File: src/rtl/uart_tx_arbiter.sv
// Round-robin arbiter and sequencer that shares one uart_tx_8n1 transmitter between
// NREQ byte producers, with one grant/done handshake per transferred byte.
module uart_tx_arbiter #(
  parameter int NREQ    = 4,
  parameter int TIMEOUT = 40000
) (
  input  logic              hwclk,
  input  logic              rst_n,
  input  logic [NREQ-1:0]   req,
  input  logic [8*NREQ-1:0] req_byte,
  output logic [NREQ-1:0]   grant,
  output logic [NREQ-1:0]   done,
  output logic [7:0]        tx_byte,
  output logic              tx_send,
  output logic              tx_en,
  input  logic              tx_done,
  output logic              busy,
  input  logic              err_clr,
  output logic              timeout_err
);
  localparam int IW = $clog2(NREQ);
  localparam int CW = IW + 1;
  localparam int TW = $clog2(TIMEOUT + 1);
  localparam logic [TW-1:0] TIMER_LAST = TW'(TIMEOUT - 1);

  typedef enum logic [2:0] {IDLE, LOAD, WAIT_BUSY, WAIT_DONE, RELEASE, ABORT} state_t;

  state_t          state, state_next;
  logic            done_meta, done_s;
  logic [IW-1:0]   ptr, ptr_d, owner, owner_d, winner, ptr_after;
  logic            found;
  logic [TW-1:0]   timer, timer_d;
  logic [NREQ-1:0] grant_d, done_d;
  logic [7:0]      tx_byte_d;
  logic            tx_send_d, tx_en_d, err_d;

  // Both flops reset to 1 so an idle transmitter is assumed straight out of reset.
  always_ff @(posedge hwclk or negedge rst_n) begin
    if (!rst_n) begin
      done_meta <= 1'b1;
      done_s    <= 1'b1;
    end else begin
      // NOTE: sequential state uses non-blocking assignments so every flop samples pre-edge values.
      done_meta <= tx_done;
      done_s    <= done_meta;
    end
  end

  always_ff @(posedge hwclk or negedge rst_n) begin
    if (!rst_n) state <= IDLE;
    else        state <= state_next;
  end

  // Circular search starting at the priority pointer.
  always_comb begin
    logic [CW-1:0] cand;
    found  = 1'b0;
    winner = '0;
    cand   = '0;
    for (int k = 0; k < NREQ; k++) begin
      cand = CW'(ptr) + CW'(k);
      if (cand >= CW'(NREQ)) cand = cand - CW'(NREQ);
      if (!found && req[cand[IW-1:0]]) begin
        found  = 1'b1;
        winner = cand[IW-1:0];
      end
    end
    if (winner == IW'(NREQ - 1)) ptr_after = '0;
    else                         ptr_after = winner + IW'(1);
  end

  always_comb begin
    state_next = state;
    case (state)
      IDLE:      if (done_s && found) state_next = LOAD;
      LOAD:      state_next = WAIT_BUSY;
      WAIT_BUSY: if (!done_s) state_next = WAIT_DONE;
                 else if (timer == TIMER_LAST) state_next = ABORT;
      WAIT_DONE: if (done_s) state_next = RELEASE;
                 else if (timer == TIMER_LAST) state_next = ABORT;
      RELEASE:   state_next = IDLE;
      ABORT:     state_next = IDLE;
      default:   state_next = IDLE;
    endcase
  end

  always_comb begin
    // NOTE: every output of this block gets a default first so no latch is inferred.
    grant_d   = '0;
    done_d    = '0;
    tx_byte_d = tx_byte;
    tx_send_d = tx_send;
    tx_en_d   = tx_en;
    owner_d   = owner;
    ptr_d     = ptr;
    timer_d   = timer;
    err_d     = err_clr ? 1'b0 : timeout_err;
    case (state)
      IDLE: begin
        if (done_s && found) begin
          grant_d[winner] = 1'b1;
          tx_byte_d       = req_byte[{winner, 3'b000} +: 8];
          owner_d         = winner;
          ptr_d           = ptr_after;
        end
      end
      LOAD: begin
        tx_send_d = 1'b1;
        tx_en_d   = 1'b1;
        timer_d   = '0;
      end
      WAIT_BUSY: begin
        if (!done_s)            timer_d = '0;
        else if (timer != '1)   timer_d = timer + TW'(1);
      end
      WAIT_DONE: begin
        if (timer != '1) timer_d = timer + TW'(1);
      end
      RELEASE: begin
        tx_send_d     = 1'b0;
        tx_en_d       = 1'b0;
        done_d[owner] = 1'b1;
      end
      ABORT: begin
        tx_send_d = 1'b0;
        tx_en_d   = 1'b0;
        err_d     = 1'b1;  // set wins over a simultaneous err_clr
      end
      default: ;
    endcase
  end

  always_ff @(posedge hwclk or negedge rst_n) begin
    if (!rst_n) begin
      grant       <= '0;
      done        <= '0;
      tx_byte     <= '0;
      tx_send     <= 1'b0;
      tx_en       <= 1'b0;
      busy        <= 1'b0;
      timeout_err <= 1'b0;
      owner       <= '0;
      ptr         <= '0;
      timer       <= '0;
    end else begin
      grant       <= grant_d;
      done        <= done_d;
      tx_byte     <= tx_byte_d;
      tx_send     <= tx_send_d;
      tx_en       <= tx_en_d;
      busy        <= (state != IDLE);
      timeout_err <= err_d;
      owner       <= owner_d;
      ptr         <= ptr_d;
      timer       <= timer_d;
    end
  end

endmodule

File: config.mk
export PLATFORM = asap7
export DESIGN_NAME = uart_tx_arbiter
export DESIGN_NICKNAME = d
export VERILOG_FILES = /design/src/rtl/uart_tx_arbiter.sv
export SDC_FILE = /design/constraint.sdc
export NUM_CORES = 1
export LEC_CHECK = 0
export ABC_AREA = 1
export BUFFER_PORTS_ARGS = -buffer_cell BUFx4_ASAP7_75t_R
export CAP_MARGIN = 0
export CORE_MARGIN = 2
export CORE_UTILIZATION = 50
export CORNER = BC
export CTS_BUF_LIST = BUFx16f_ASAP7_75t_R
export DETAILED_ROUTE_END_ITERATION = 16
export GPL_ROUTABILITY_DRIVEN = 0
export GPL_TIMING_DRIVEN = 0
export PLACE_DENSITY = 0.78
export SLEW_MARGIN = 10
export SYNTH_ARGS = -nofsm -noshare
export SYNTH_HDL_FRONTEND = slang
export SYNTH_SLANG_ARGS = --single-unit
export TNS_END_PERCENT = 100
File: constraint.sdc
# times in ps, capacitances in fF
create_clock -name hwclk -period 230 [get_ports hwclk]
set_clock_uncertainty 20 [all_clocks]
set_input_delay 23 -clock hwclk [delete_from_list [all_inputs] [get_ports hwclk]]
set_output_delay 23 -clock hwclk [all_outputs]
set_load 2 [all_outputs]
==> results of run 1 <==
flip-flops by register name, indices dropped and copies added, names as in the netlist:
name and cells:
ptr 2, busy 1, state 3, owner 2, done 4, done_meta 1, tx_byte 8, done_s 1
tx_en 1, grant 4, timer 16, timeout_err 1
layer usage:
layer / vias up / GRT usage [%]
M1: 1337 / -
M2: 1759 / 12.6
M3: 168 / 12.7
M4: 21 / 4.15
M5: 0 / 1.64
M6: 0 / 0
M7: - / 0
layout make-up:
type,count,area [µm²]
Fill cell,449,25.5
Multi-Input combinational cell,225,24.0
Sequential cell,44,16.7
Timing Repair Buffer,94,9.27
Inverter,66,3.08
Tap cell,68,1.98
Tie cell,44,1.92
Buffer,11,1.65
Clock buffer,5,1.60
Clock inverter,2,0.102
Yosys cell counts:
cell	instances	area, µm²
INVx2	2	0.117
NAND2x2	9	1.31
AO21x1	16	1.40
BUFx6f	2	0.292
AND4x1	5	0.510
AND2x2	17	1.49
NAND2x1	32	2.80
AOI21x1	32	3.73
XOR2x1	1	0.175
OAI21x1	19	2.22
DFFASRHQNx1	44	16.7
BUFx4f	1	0.117
AND2x4	1	0.146
NOR2x2	3	0.437
BUFx3	2	0.175
OAI22x1	7	1.02
BUFx12f	3	0.787
AND3x1	24	2.10
OA21x2	5	0.510
XOR2x2	4	0.642
AO32x1	1	0.117
OR2x2	1	0.0875
AO22x1	1	0.131
BUFx2	3	0.219
TIEHIx1	1	0.0437
NOR2x1	40	3.50
XNOR2x1	1	0.175
NAND3x1	2	0.321
AOI22x1	4	0.583
INVx1	64	2.80
cells by family (layout without fill, tap and decap cells):
kind of cell,Yosys count,count (layout),share of synthesized area [%]
other,1,44,0.0980
DFF,44,44,37.4
AOI/OAI and AO/OA,85,85,21.8
buffers and inverters,77,178,10.1
xor gates and xnor gates,6,6,2.22
and+or+nand+nor,134,134,28.5
report_power, final:
| part | switching, mW | leakage (nW) | internal (mW) | total [mW] |
|---|---|---|---|---|
| Clock | 0.111 | 1.68 | 0.200 | 0.312 |
| Combinational | 0.858 | 28.6 | 0.676 | 1.53 |
| Sequential | 0.0544 | 4.74 | 0.330 | 0.384 |
repair_timing:
item | 4_1_cts | 5_1_grt
gates resized for setup | 17 | 7
gates cloned | 1 | 0
pin swaps | 17 | 11
setup buffers | 16 | 10
hold buffers | 8 | 0
setup endpoints to repair | 23 | 21
hold endpoints to repair | 46 | 0
metrics by stage:
step	setup TNS, ps	std cells
global route	-561	559
finish	-440	559
CTS	-383	549
floorplan	-318	390
global placement	-545	517
detailed placement	-615	517
path summary, 6_finish.rpt:
path | slack, ps | endpoint
hold reg to reg | 11 | done_s$_DFF_PN1_
setup / recovery | -33 | tx_byte[1]$_DFFE_PN0P_
hold / removal | 2 | tx_byte[2]$_DFFE_PN0P_
setup reg to reg | -33 | tx_byte[1]$_DFFE_PN0P_
max in group asynchronous | 136 | state[0]$_DFFE_PN0P_
min in group asynchronous | 6 | done[2]$_DFF_PN0_
worst max-delay path: stages (launching register included):
cell	delay, ps
DFFASRHQNx1	48
BUFx12	23
XOR2x1	20
OAI21x1	15
NAND2x2	17
AOI21x1	14
NAND2x2	15
BUFx12f	16
BUFx12f	14
AND3x1	19
OAI21x1	10
NAND2x2	11
==> summary.txt, run 1 <==
Finish
  • Commonest non-fill, non-tap cells in the layout: 60 x BUFx4, 58 x INVx1, 44 x DFFASRHQNx1, 44 x TIEHIx1, 36 x NOR2x1
  • Most common cell after layout, fill and taps aside: BUFx4
  • Final Util: 70.3%
  • Final #Nets: 531
  • Share of post-route cells with drive strength above 1: a little over a third
  • Area Overhead vs Synth: 35.1%
  • Diode count: 0
  • Cell area after layout: just over 60 µm²

Yosys
  • Ys Warns: 1
  • #FFs+latches synth: 44
  • Synth cell types: 30
  • Syn Inst Count: 347
  • Post-synthesis sequential area ratio: 37.4%
  • Syn Area/Cell: 0.129 µm²
  • Synth Cell Area: between 40 and 50 µm²

Clock tree
  • CTS H-tree lvls: 2
  • CTS tree: done
  • Clock sink count: 44
  • Clk pin slew, worst setup/hold paths: 10 ps
  • Clk Latency, worst-skew pair: 33 ps
  • Clock buffer depth: 2
  • Root Buffer: BUFx16f
  • CTS buffer count: 5

Worst hold path
  • Hold Path Origin: req_byte[26]
  • Worst hold path cell count: 4
  • Hold WC Path Type: in -> reg

Global route
  • First-pass GRT wire length: 1530 µm
  • Total grt overflow: 0
  • Total track usage: under 10%
  • Vias in the first global route: 3215
  • Largest net degree at the start of global routing: 38

Power
  • Leakage: 35.0 nW
  • Maximum resistive drop on vdd: about 9800 µV
  • Total power: 2.23 mW
  • PwrDens: 37000 mW/mm²

Timing
  • Final Max Slew Viols: 0
  • RSZ-0062 raised after global routing: yes
  • Final hold vios: 0
  • Max_slew headroom: 75.1%
  • Tmin final: ~260 ps
  • Slew @ Worst Pin: between 70 and 80 ps
  • Fmax: about 3.8 GHz
  • Fin Hold WS: 1.87 ps
  • Setup ws final: -32.9 ps
  • Post-route clock period utilization: 114%
  • Final setup fails: 16

Setup path
  • Worst Setup Path Type: reg -> reg
  • CP max FO: 10
  • Data arrival, critical path: 260 ps
  • CP startpoint: ptr[0]$_DFFE_PN0P_
  • Worst r2r src: ptr[0]$_DFFE_PN0P_
  • Req. time, crit path: 227 ps
  • Crit end category: flip-flop
  • Setup crit start kind: flip-flop
  • Register-to-Register Path Depth: 11

Routing
  • # DRC: 0
  • DR WL M4: 129 µm
  • Drt first pass iters: 3
  • Antenna Violating Nets Remaining: 0
  • Routed WL: 925 µm
  • M3 Wirelength: 449 µm
  • Wire per inst: 1.65 µm
  • DR top layer: M5
  • Routed via count: 3285
  • Vias/cell: 5.88
  • Drt initial violations: 69
  • Wl on M2: 320 µm

Place
  • DP Wirelength: 708 µm
  • Area post-placement: 54.6 µm²
  • Setup WS pre-CTS: -44.7 ps
  • Port Buf Inserts: ~60

Floorplanning
  • Core ar.: 85.8 µm²
  • Initial Util: 52.0%
  • Die area: 181 µm²
  • IO Pins: 60
  • Die height: between 10 and 15 µm
  • Die Width: 13.4 µm
  • Placement Rows: 34

Outcome
  • Failing checks: setup timing
  • Outcome: complete, but fails checks

Flow run
  • Max cap viols: 0
Power figures use the tool's default switching activity.
==> run 2: changes to the inputs <==
--- a/config.mk
+++ b/config.mk
@@ -12,8 +12,9 @@
 export CORE_UTILIZATION = 50
 export CORNER = BC
 export CTS_BUF_LIST = BUFx16f_ASAP7_75t_R
+export CTS_CLUSTER_DIAMETER = 10
 export DETAILED_ROUTE_END_ITERATION = 16
-export GPL_ROUTABILITY_DRIVEN = 0
+export GPL_ROUTABILITY_DRIVEN = 1
 export GPL_TIMING_DRIVEN = 0
 export PLACE_DENSITY = 0.78
 export SLEW_MARGIN = 10
==> constraint.sdc (replaced) <==
# times in ps, capacitances in fF
create_clock -name hwclk -period 220 [get_ports hwclk]
set_clock_uncertainty 20 [all_clocks]
set_input_delay 22 -clock hwclk [delete_from_list [all_inputs] [get_ports hwclk]]
set_output_delay 22 -clock hwclk [all_outputs]
set_load 2 [all_outputs]
==> summary.txt, run 2 (synthesis results as in run 1) <==
Outcome
  • Outcome: complete, but fails checks (unchanged)
  • Failing checks: setup timing (unchanged)

Timing
  • Post-route clock period utilization: 120% (was 114%)
  • Fin Hold WS: 0.413 ps (was 1.87 ps)
  • Setup ws final: -43.8 ps (was -32.9 ps)
  • Max_slew headroom: 75.1% (about the same)
  • RSZ-0062 raised after global routing: yes (unchanged)
  • Slew @ Worst Pin: 79.5 ps (was 79.8 ps)
  • Tmin final: 264 ps (was 263 ps)
  • Final setup fails: 16 (unchanged)
  • Final Max Slew Viols: 0 (unchanged)
  • Setup TNS: -619 ps (was -440 ps)
  • Fmax: 3.79 GHz (was 3.80 GHz)
  • Final hold vios: 0 (unchanged)

Setup path
  • CP top delay family: simple AND/OR/NAND/NOR gates (unchanged)
  • CP max FO: 5 (was 10)
  • CP peak stage delay: 49 ps (was 48 ps)
  • Critical Path Stages: 15 (was 11)
  • Cell Chain, Critical Path: BUFx3 > INVx4 > NAND2x2 > NAND2x2 > INVx2 > NAND2x1 > NAND2x1 > NAND2x1 > NAND2x2 > NAND2x2 > BUFx6f > NOR2x2 > NOR2x1 > AOI21x1 > NAND2x2 (was BUFx12 > XOR2x1 > OAI21x1 > NAND2x2 > AOI21x1 > NAND2x2 > BUFx12f > BUFx12f > AND3x1 > OAI21x1 > NAND2x2)
  • R2R setup slack: -44 ps (was -33 ps)
  • Setup crit start kind: flip-flop (unchanged)
  • Req. time, crit path: 218 ps (was 227 ps)
  • Worst Setup Path Type: reg -> reg (unchanged)
  • Crit-path slowest cell: DFFASRHQNx1 (unchanged)
  • Data arrival, critical path: 262 ps (was 260 ps)
  • Worst path most repeated cell: NAND2x2 (unchanged)
  • Register-to-Register Path Depth: 15 (was 11)
  • CP startpoint: ptr[0]$_DFFE_PN0P_ (unchanged)
  • Reg-to-reg endpoint: tx_byte[6]$_DFFE_PN0P_ (was tx_byte[1]$_DFFE_PN0P_)
  • Worst r2r src: ptr[0]$_DFFE_PN0P_ (unchanged)
  • WP buf/inv: 4 (was 3)
  • Crit end category: flip-flop (unchanged)

Floorplanning
  • Placement Rows: 34 (unchanged)
  • Die Width: 13.4 µm (unchanged)
  • Core ar.: 85.8 µm² (unchanged)
  • Initial Util: 52.0% (unchanged)
  • Die area: 181 µm² (unchanged)
  • Die height: 13.4 µm (unchanged)
  • IO Pins: 60 (unchanged)

Place
  • Area post-placement: 54.6 µm² (about the same)
  • Port Buf Inserts: 59 (unchanged)
  • Dpl cells: 517 (unchanged)
  • DP Wirelength: 702 µm (was 708 µm)
  • RePlAce Congestion: 0.560
  • Setup WS pre-CTS: -50.3 ps (was -44.7 ps)

Routing
  • # DRC: 0 (unchanged)
  • Wire per inst: 1.67 µm (was 1.65 µm)
  • Drt initial violations: 63 (was 69)
  • Routed WL: 955 µm (was 925 µm)
  • Routed via count: 3423 (was 3285)
  • Antenna Violating Nets Remaining: 0 (unchanged)
  • Drt first pass iters: 4 (was 3)
  • Vias/cell: 5.97 (was 5.88)

Global route
  • Vias in the first global route: 3278 (was 3215)
  • Largest net degree at the start of global routing: 25 (was 38)
  • First-pass GRT wire length: 1570 µm (was 1530 µm)
  • Total grt overflow: 0 (unchanged)
  • Total track usage: 6.59% (was 6.36%)

Finish
  • Diode count: 0 (unchanged)
  • Final #Nets: 544 (was 531)
  • Area Overhead vs Synth: 39.2% (was 35.1%)
  • Fill count: 424 (was 449)
  • Cell area after layout: 62.1 µm² (was 60.3 µm²)
  • Share of post-route cells with drive strength above 1: 37.4% (was 34.8%)
  • Regs by FF count: timer x16, tx_byte x8 (unchanged)
  • Final Util: 72.5% (was 70.3%)
  • Multi-input logic area: 24.3 µm² (was 24.0 µm²)
  • Final Non-Filler Cells: 573 (was 559)
  • Reg with most FFs: timer (unchanged)
  • Seq. cell area: 16.7 µm² (unchanged)
  • Most common cell after layout, fill and taps aside: BUFx4 (unchanged)
  • Largest register FFs: 16 (unchanged)
  • Commonest non-fill, non-tap cells in the layout: 60 x BUFx4, 58 x INVx1, 44 x DFFASRHQNx1, 44 x TIEHIx1, 35 x NOR2x1 (was 60 x BUFx4, 58 x INVx1, 44 x DFFASRHQNx1, 44 x TIEHIx1, 36 x NOR2x1)

Clock tree
  • Clock sink count: 44 (unchanged)
  • Clk Latency, worst-skew pair: 33 ps (about the same)
  • CTS H-tree lvls: 2 (unchanged)
  • CTS tree: done (unchanged)
  • Root Buffer: BUFx16f (unchanged)
  • Clock buffer depth: 2 (unchanged)
  • Clk pin slew, worst setup/hold paths: 10 ps (about the same)
  • CTS buffer count: 5 (unchanged)

Worst hold path
  • Hold WC Path Type: in -> reg (unchanged)
  • Worst hold path cell count: 5 (was 4)
  • Hold Path Origin: req_byte[23] (was req_byte[26])
  • Hold EP: tx_byte[7]$_DFFE_PN0P_ (was tx_byte[2]$_DFFE_PN0P_)

Power
  • Maximum resistive drop on vdd: 11900 µV (was 9810 µV)
  • PwrDens: 39400 mW/mm² (was 37000 mW/mm²)
  • Leakage: 37.0 nW (was 35.0 nW)
  • Total power: 2.45 mW (was 2.23 mW)

Flow run
  • Max cap viols: 0 (unchanged)
-- run 2: worst max path at each step --
stage	end	slack, ps
3_5_place_dp	tx_byte[4]$_DFFE_PN0P_	-50
3_3_place_gp	tx_byte[6]$_DFFE_PN0P_	-50
5_1_grt	tx_byte[6]$_DFFE_PN0P_	-52
6_report	tx_byte[6]$_DFFE_PN0P_	-44
4_1_cts	tx_byte[4]$_DFFE_PN0P_	-38
2_1_floorplan	tx_byte[1]$_DFFE_PN0P_	-37
-- run 2: worst register-to-register path: stages, from the launching register on --
cell and delay (ps):
DFFASRHQNx1 49, BUFx3 22, INVx4 11, NAND2x2 9, NAND2x2 14, INVx2 9
NAND2x1 9, NAND2x1 8, NAND2x1 14, NAND2x2 12, NAND2x2 18, BUFx6f 18
NOR2x2 7, NOR2x1 8, AOI21x1 11, NAND2x2 10
-- run 2: cell type report --
| class | instances | area share [%] |
|---|---|---|
| Buffer | 11 | 2.93 |
| Sequential cell | 44 | 26.8 |
| Timing Repair Buffer | 107 | 17.0 |
| Clock buffer | 5 | 2.58 |
| Multi-Input combinational cell | 225 | 39.1 |
| Inverter | 66 | 4.93 |
| Tie cell | 44 | 3.10 |
| Clock inverter | 3 | 0.352 |
| Tap cell | 68 | 3.19 |
-- run 2: repair_timing --
action	in CTS	in global routing
pin swaps	20	14
hold buffers	9	0
gates resized for setup	27	9
setup endpoints to repair	27	20
cloned	2	0
setup buffers	29	8
hold endpoints to repair	47	0
-- run 2: metal layers --
layer	track usage [%]	routed length, µm	vias to the layer above
M1	-	-	1363
M2	13.2	327	1840
M3	13.3	471	195
M4	4.32	134	25
M5	1.35	21	0
M6	0	0	0
M7	0	0	-
-- run 2: power by group --
group          total, mW  switching [mW]  internal (mW)
logic               1.71           0.925          0.786
registers          0.397          0.0523          0.345
clock network      0.341           0.127          0.213
total               2.45            1.10           1.34
==> run 3: changes to the inputs <==
--- a/config.mk
+++ b/config.mk
@@ -17,6 +17,7 @@
 export GPL_ROUTABILITY_DRIVEN = 1
 export GPL_TIMING_DRIVEN = 0
 export PLACE_DENSITY = 0.78
+export RECOVER_POWER = 100
 export SLEW_MARGIN = 10
 export SYNTH_ARGS = -nofsm -noshare
 export SYNTH_HDL_FRONTEND = slang
==> summary.txt, run 3 (synthesis results as in run 1) <==
Global route
  • Total track usage: 6.59% (unchanged)
  • Total grt overflow: 0 (unchanged)
  • Largest net degree at the start of global routing: 25 (unchanged)
  • First-pass GRT wire length: 1570 µm (unchanged)
  • Vias in the first global route: 3278 (unchanged)

Setup path
  • Cell Chain, Critical Path: BUFx3 > INVx4 > NAND2x2 > NAND2x2 > INVx2 > NAND2x1 > NAND2x1 > NAND2x1 > NAND2x2 > NAND2x2 > BUFx6f > NOR2x2 > NOR2x1 > AOI21x1 > NAND2x2 (unchanged)
  • Worst path most repeated cell: NAND2x2 (unchanged)
  • CP max FO: 5 (unchanged)
  • Req. time, crit path: 218 ps (about the same)
  • CP top delay family: simple AND/OR/NAND/NOR gates (unchanged)
  • Crit end category: flip-flop (unchanged)
  • Crit-path slowest cell: DFFASRHQNx1 (unchanged)
  • Data arrival, critical path: 262 ps (about the same)
  • Worst Setup Path Type: reg -> reg (unchanged)
  • WP buf/inv: 4 (unchanged)
  • CP peak stage delay: 49 ps (about the same)
  • Setup crit start kind: flip-flop (unchanged)

Floorplanning
  • Die area: 181 µm² (unchanged)
  • Die height: 13.4 µm (unchanged)
  • Die Width: 13.4 µm (unchanged)
  • IO Pins: 60 (unchanged)
  • Initial Util: 52.0% (unchanged)
  • Placement Rows: 34 (unchanged)
  • Core ar.: 85.8 µm² (unchanged)

Finish
  • Most common cell after layout, fill and taps aside: INVx1 (was BUFx4)
  • Share of post-route cells with drive strength above 1: 37.0% (was 37.4%)
  • Regs by FF count: timer x16, tx_byte x8 (unchanged)
  • Cell area after layout: 62.0 µm² (was 62.1 µm²)
  • Final #Nets: 544 (unchanged)
  • Area Overhead vs Synth: 39.0% (was 39.2%)
  • Diode count: 0 (unchanged)
  • Largest register FFs: 16 (unchanged)
  • Final Util: 72.3% (was 72.5%)
  • Reg with most FFs: timer (unchanged)
  • Commonest non-fill, non-tap cells in the layout: 60 x INVx1, 59 x BUFx4, 44 x DFFASRHQNx1, 44 x TIEHIx1, 35 x NOR2x1 (was 60 x BUFx4, 58 x INVx1, 44 x DFFASRHQNx1, 44 x TIEHIx1, 35 x NOR2x1)
  • Fill count: 426 (was 424)

Timing
  • Fmax: 3.79 GHz (unchanged)
  • Tmin final: 264 ps (unchanged)
  • Final setup fails: 18 (was 16)
  • Final Max Slew Viols: 0 (unchanged)
  • RSZ-0062 raised after global routing: yes (unchanged)
  • Max_slew headroom: 75.1% (about the same)
  • Setup ws final: -43.8 ps (unchanged)
  • Fin Hold WS: 0.413 ps (unchanged)
  • Slew @ Worst Pin: 79.7 ps (was 79.5 ps)
  • Post-route clock period utilization: 120% (unchanged)
  • Setup TNS: -620 ps (was -619 ps)
  • Final hold vios: 0 (unchanged)

Routing
  • DR WL M4: 134 µm (unchanged)
  • Drt first pass iters: 4 (unchanged)
  • Drt initial violations: 63 (unchanged)
  • Antenna Violating Nets Remaining: 0 (unchanged)
  • M3 Wirelength: 471 µm (unchanged)
  • Vias/cell: 5.97 (unchanged)
  • # DRC: 0 (unchanged)
  • Wire per inst: 1.67 µm (unchanged)
  • Wl on M2: 327 µm (unchanged)
  • Routed via count: 3423 (unchanged)
  • Routed WL: 955 µm (unchanged)

Outcome
  • Failing checks: setup timing (unchanged)
  • Outcome: complete, but fails checks (unchanged)

Place
  • Area post-placement: 54.6 µm² (unchanged)
  • DP Wirelength: 702 µm (unchanged)
  • RePlAce Congestion: 0.560 (unchanged)
  • Port Buf Inserts: 59 (unchanged)

Worst hold path
  • Hold WC Path Type: in -> reg (unchanged)

Clock tree
  • Clk Latency, worst-skew pair: 33 ps (about the same)
  • CTS buffer count: 5 (unchanged)
  • CTS tree: done (unchanged)
  • Clk pin slew, worst setup/hold paths: 10 ps (about the same)
  • CTS H-tree lvls: 2 (unchanged)
  • Clock sink count: 44 (unchanged)
  • Clock buffer depth: 2 (unchanged)
  • Root Buffer: BUFx16f (unchanged)

Power
  • PwrDens: 39400 mW/mm² (about the same)
  • Maximum resistive drop on vdd: 11800 µV (was 11900 µV)
  • Leakage: 36.8 nW (was 37.0 nW)
  • Total power: 2.44 mW (was 2.45 mW)

Flow run
  • Max cap viols: 0 (unchanged)
## run 3: changes by cell type in the layout (fill, tap and decap cells not counted)
| cell | before | now |
|---|---|---|
| BUFx2 | 10 | 13 |
| BUFx3 | 32 | 31 |
| BUFx4 | 60 | 59 |
| BUFx4f | 2 | 1 |
| INVx1 | 58 | 60 |
| INVx2 | 7 | 5 |
## run 3: final timing paths
check / slack (ps) / cells past startpoint / from / endpoint
max in group asynchronous: 111 / 4 / rst_n / done[2]$_DFF_PN0_
setup / recovery: -44 / 15 / ptr[0]$_DFFE_PN0P_ / tx_byte[6]$_DFFE_PN0P_
min in group asynchronous: 4 / 3 / rst_n / timer[5]$_DFFE_PN0P_
hold reg to reg: 12 / 1 / done_meta$_DFF_PN1_ / done_s$_DFF_PN1_
hold / removal: 0.4 / 5 / req_byte[23] / tx_byte[7]$_DFFE_PN0P_
setup reg to reg: -44 / 15 / ptr[0]$_DFFE_PN0P_ / tx_byte[6]$_DFFE_PN0P_
## run 3: area by class of cell
cell class	instances	area, µm²	share of cell area, %
Inverter	66	3.03	4.89
Timing Repair Buffer	107	10.5	16.9
Clock inverter	3	0.219	0.353
Clock buffer	5	1.60	2.59
Sequential cell	44	16.7	26.9
Buffer	11	1.78	2.87
Multi-Input combinational cell	225	24.3	39.2
Tap cell	68	1.98	3.20
Tie cell	44	1.92	3.10
## run 3: tightest hold or removal path, delay by kind of cell
kind / cells / cell delay, ps
buffers and inverters: 2 / 21
AO/OA/AOI/OAI: 3 / 21
## run 3: repair_timing
action                                  in CTS  in global routing
setup buffers                               29                  8
endpoints found under the setup margin      27                 20
cloned                                       2                  0
endpoints found under the hold margin       47                  0
pin swaps                                   20                 14
gates resized for setup                     27                  9
hold buffers                                 9                  0
## run 3: where the power goes
| part | internal [mW] | switching (mW) |
|---|---|---|
| clock | 0.213 | 0.127 |
| sequential | 0.345 | 0.0517 |
| combinational | 0.781 | 0.923 |
| total | 1.34 | 1.10 |
## run 3: layer usage
layer / vias to the layer above / global-route usage (%) / share of wire, %
M7: - / 0 / 0
M5: 0 / 1.35 / 2.2
M3: 195 / 13.3 / 49
M6: 0 / 0 / 0
M1: 1363 / - / -
M4: 25 / 4.32 / 14
M2: 1840 / 13.2 / 34
## run 3: stage by stage
step | instances | setup WS [ps]
3_3_place_gp | 517 | -50.0
2_1_floorplan | 390 | -37.0
3_5_place_dp | 517 | -50.3
6_report | 573 | -43.8
4_1_cts | 565 | -37.9
5_1_grt | 573 | -51.9
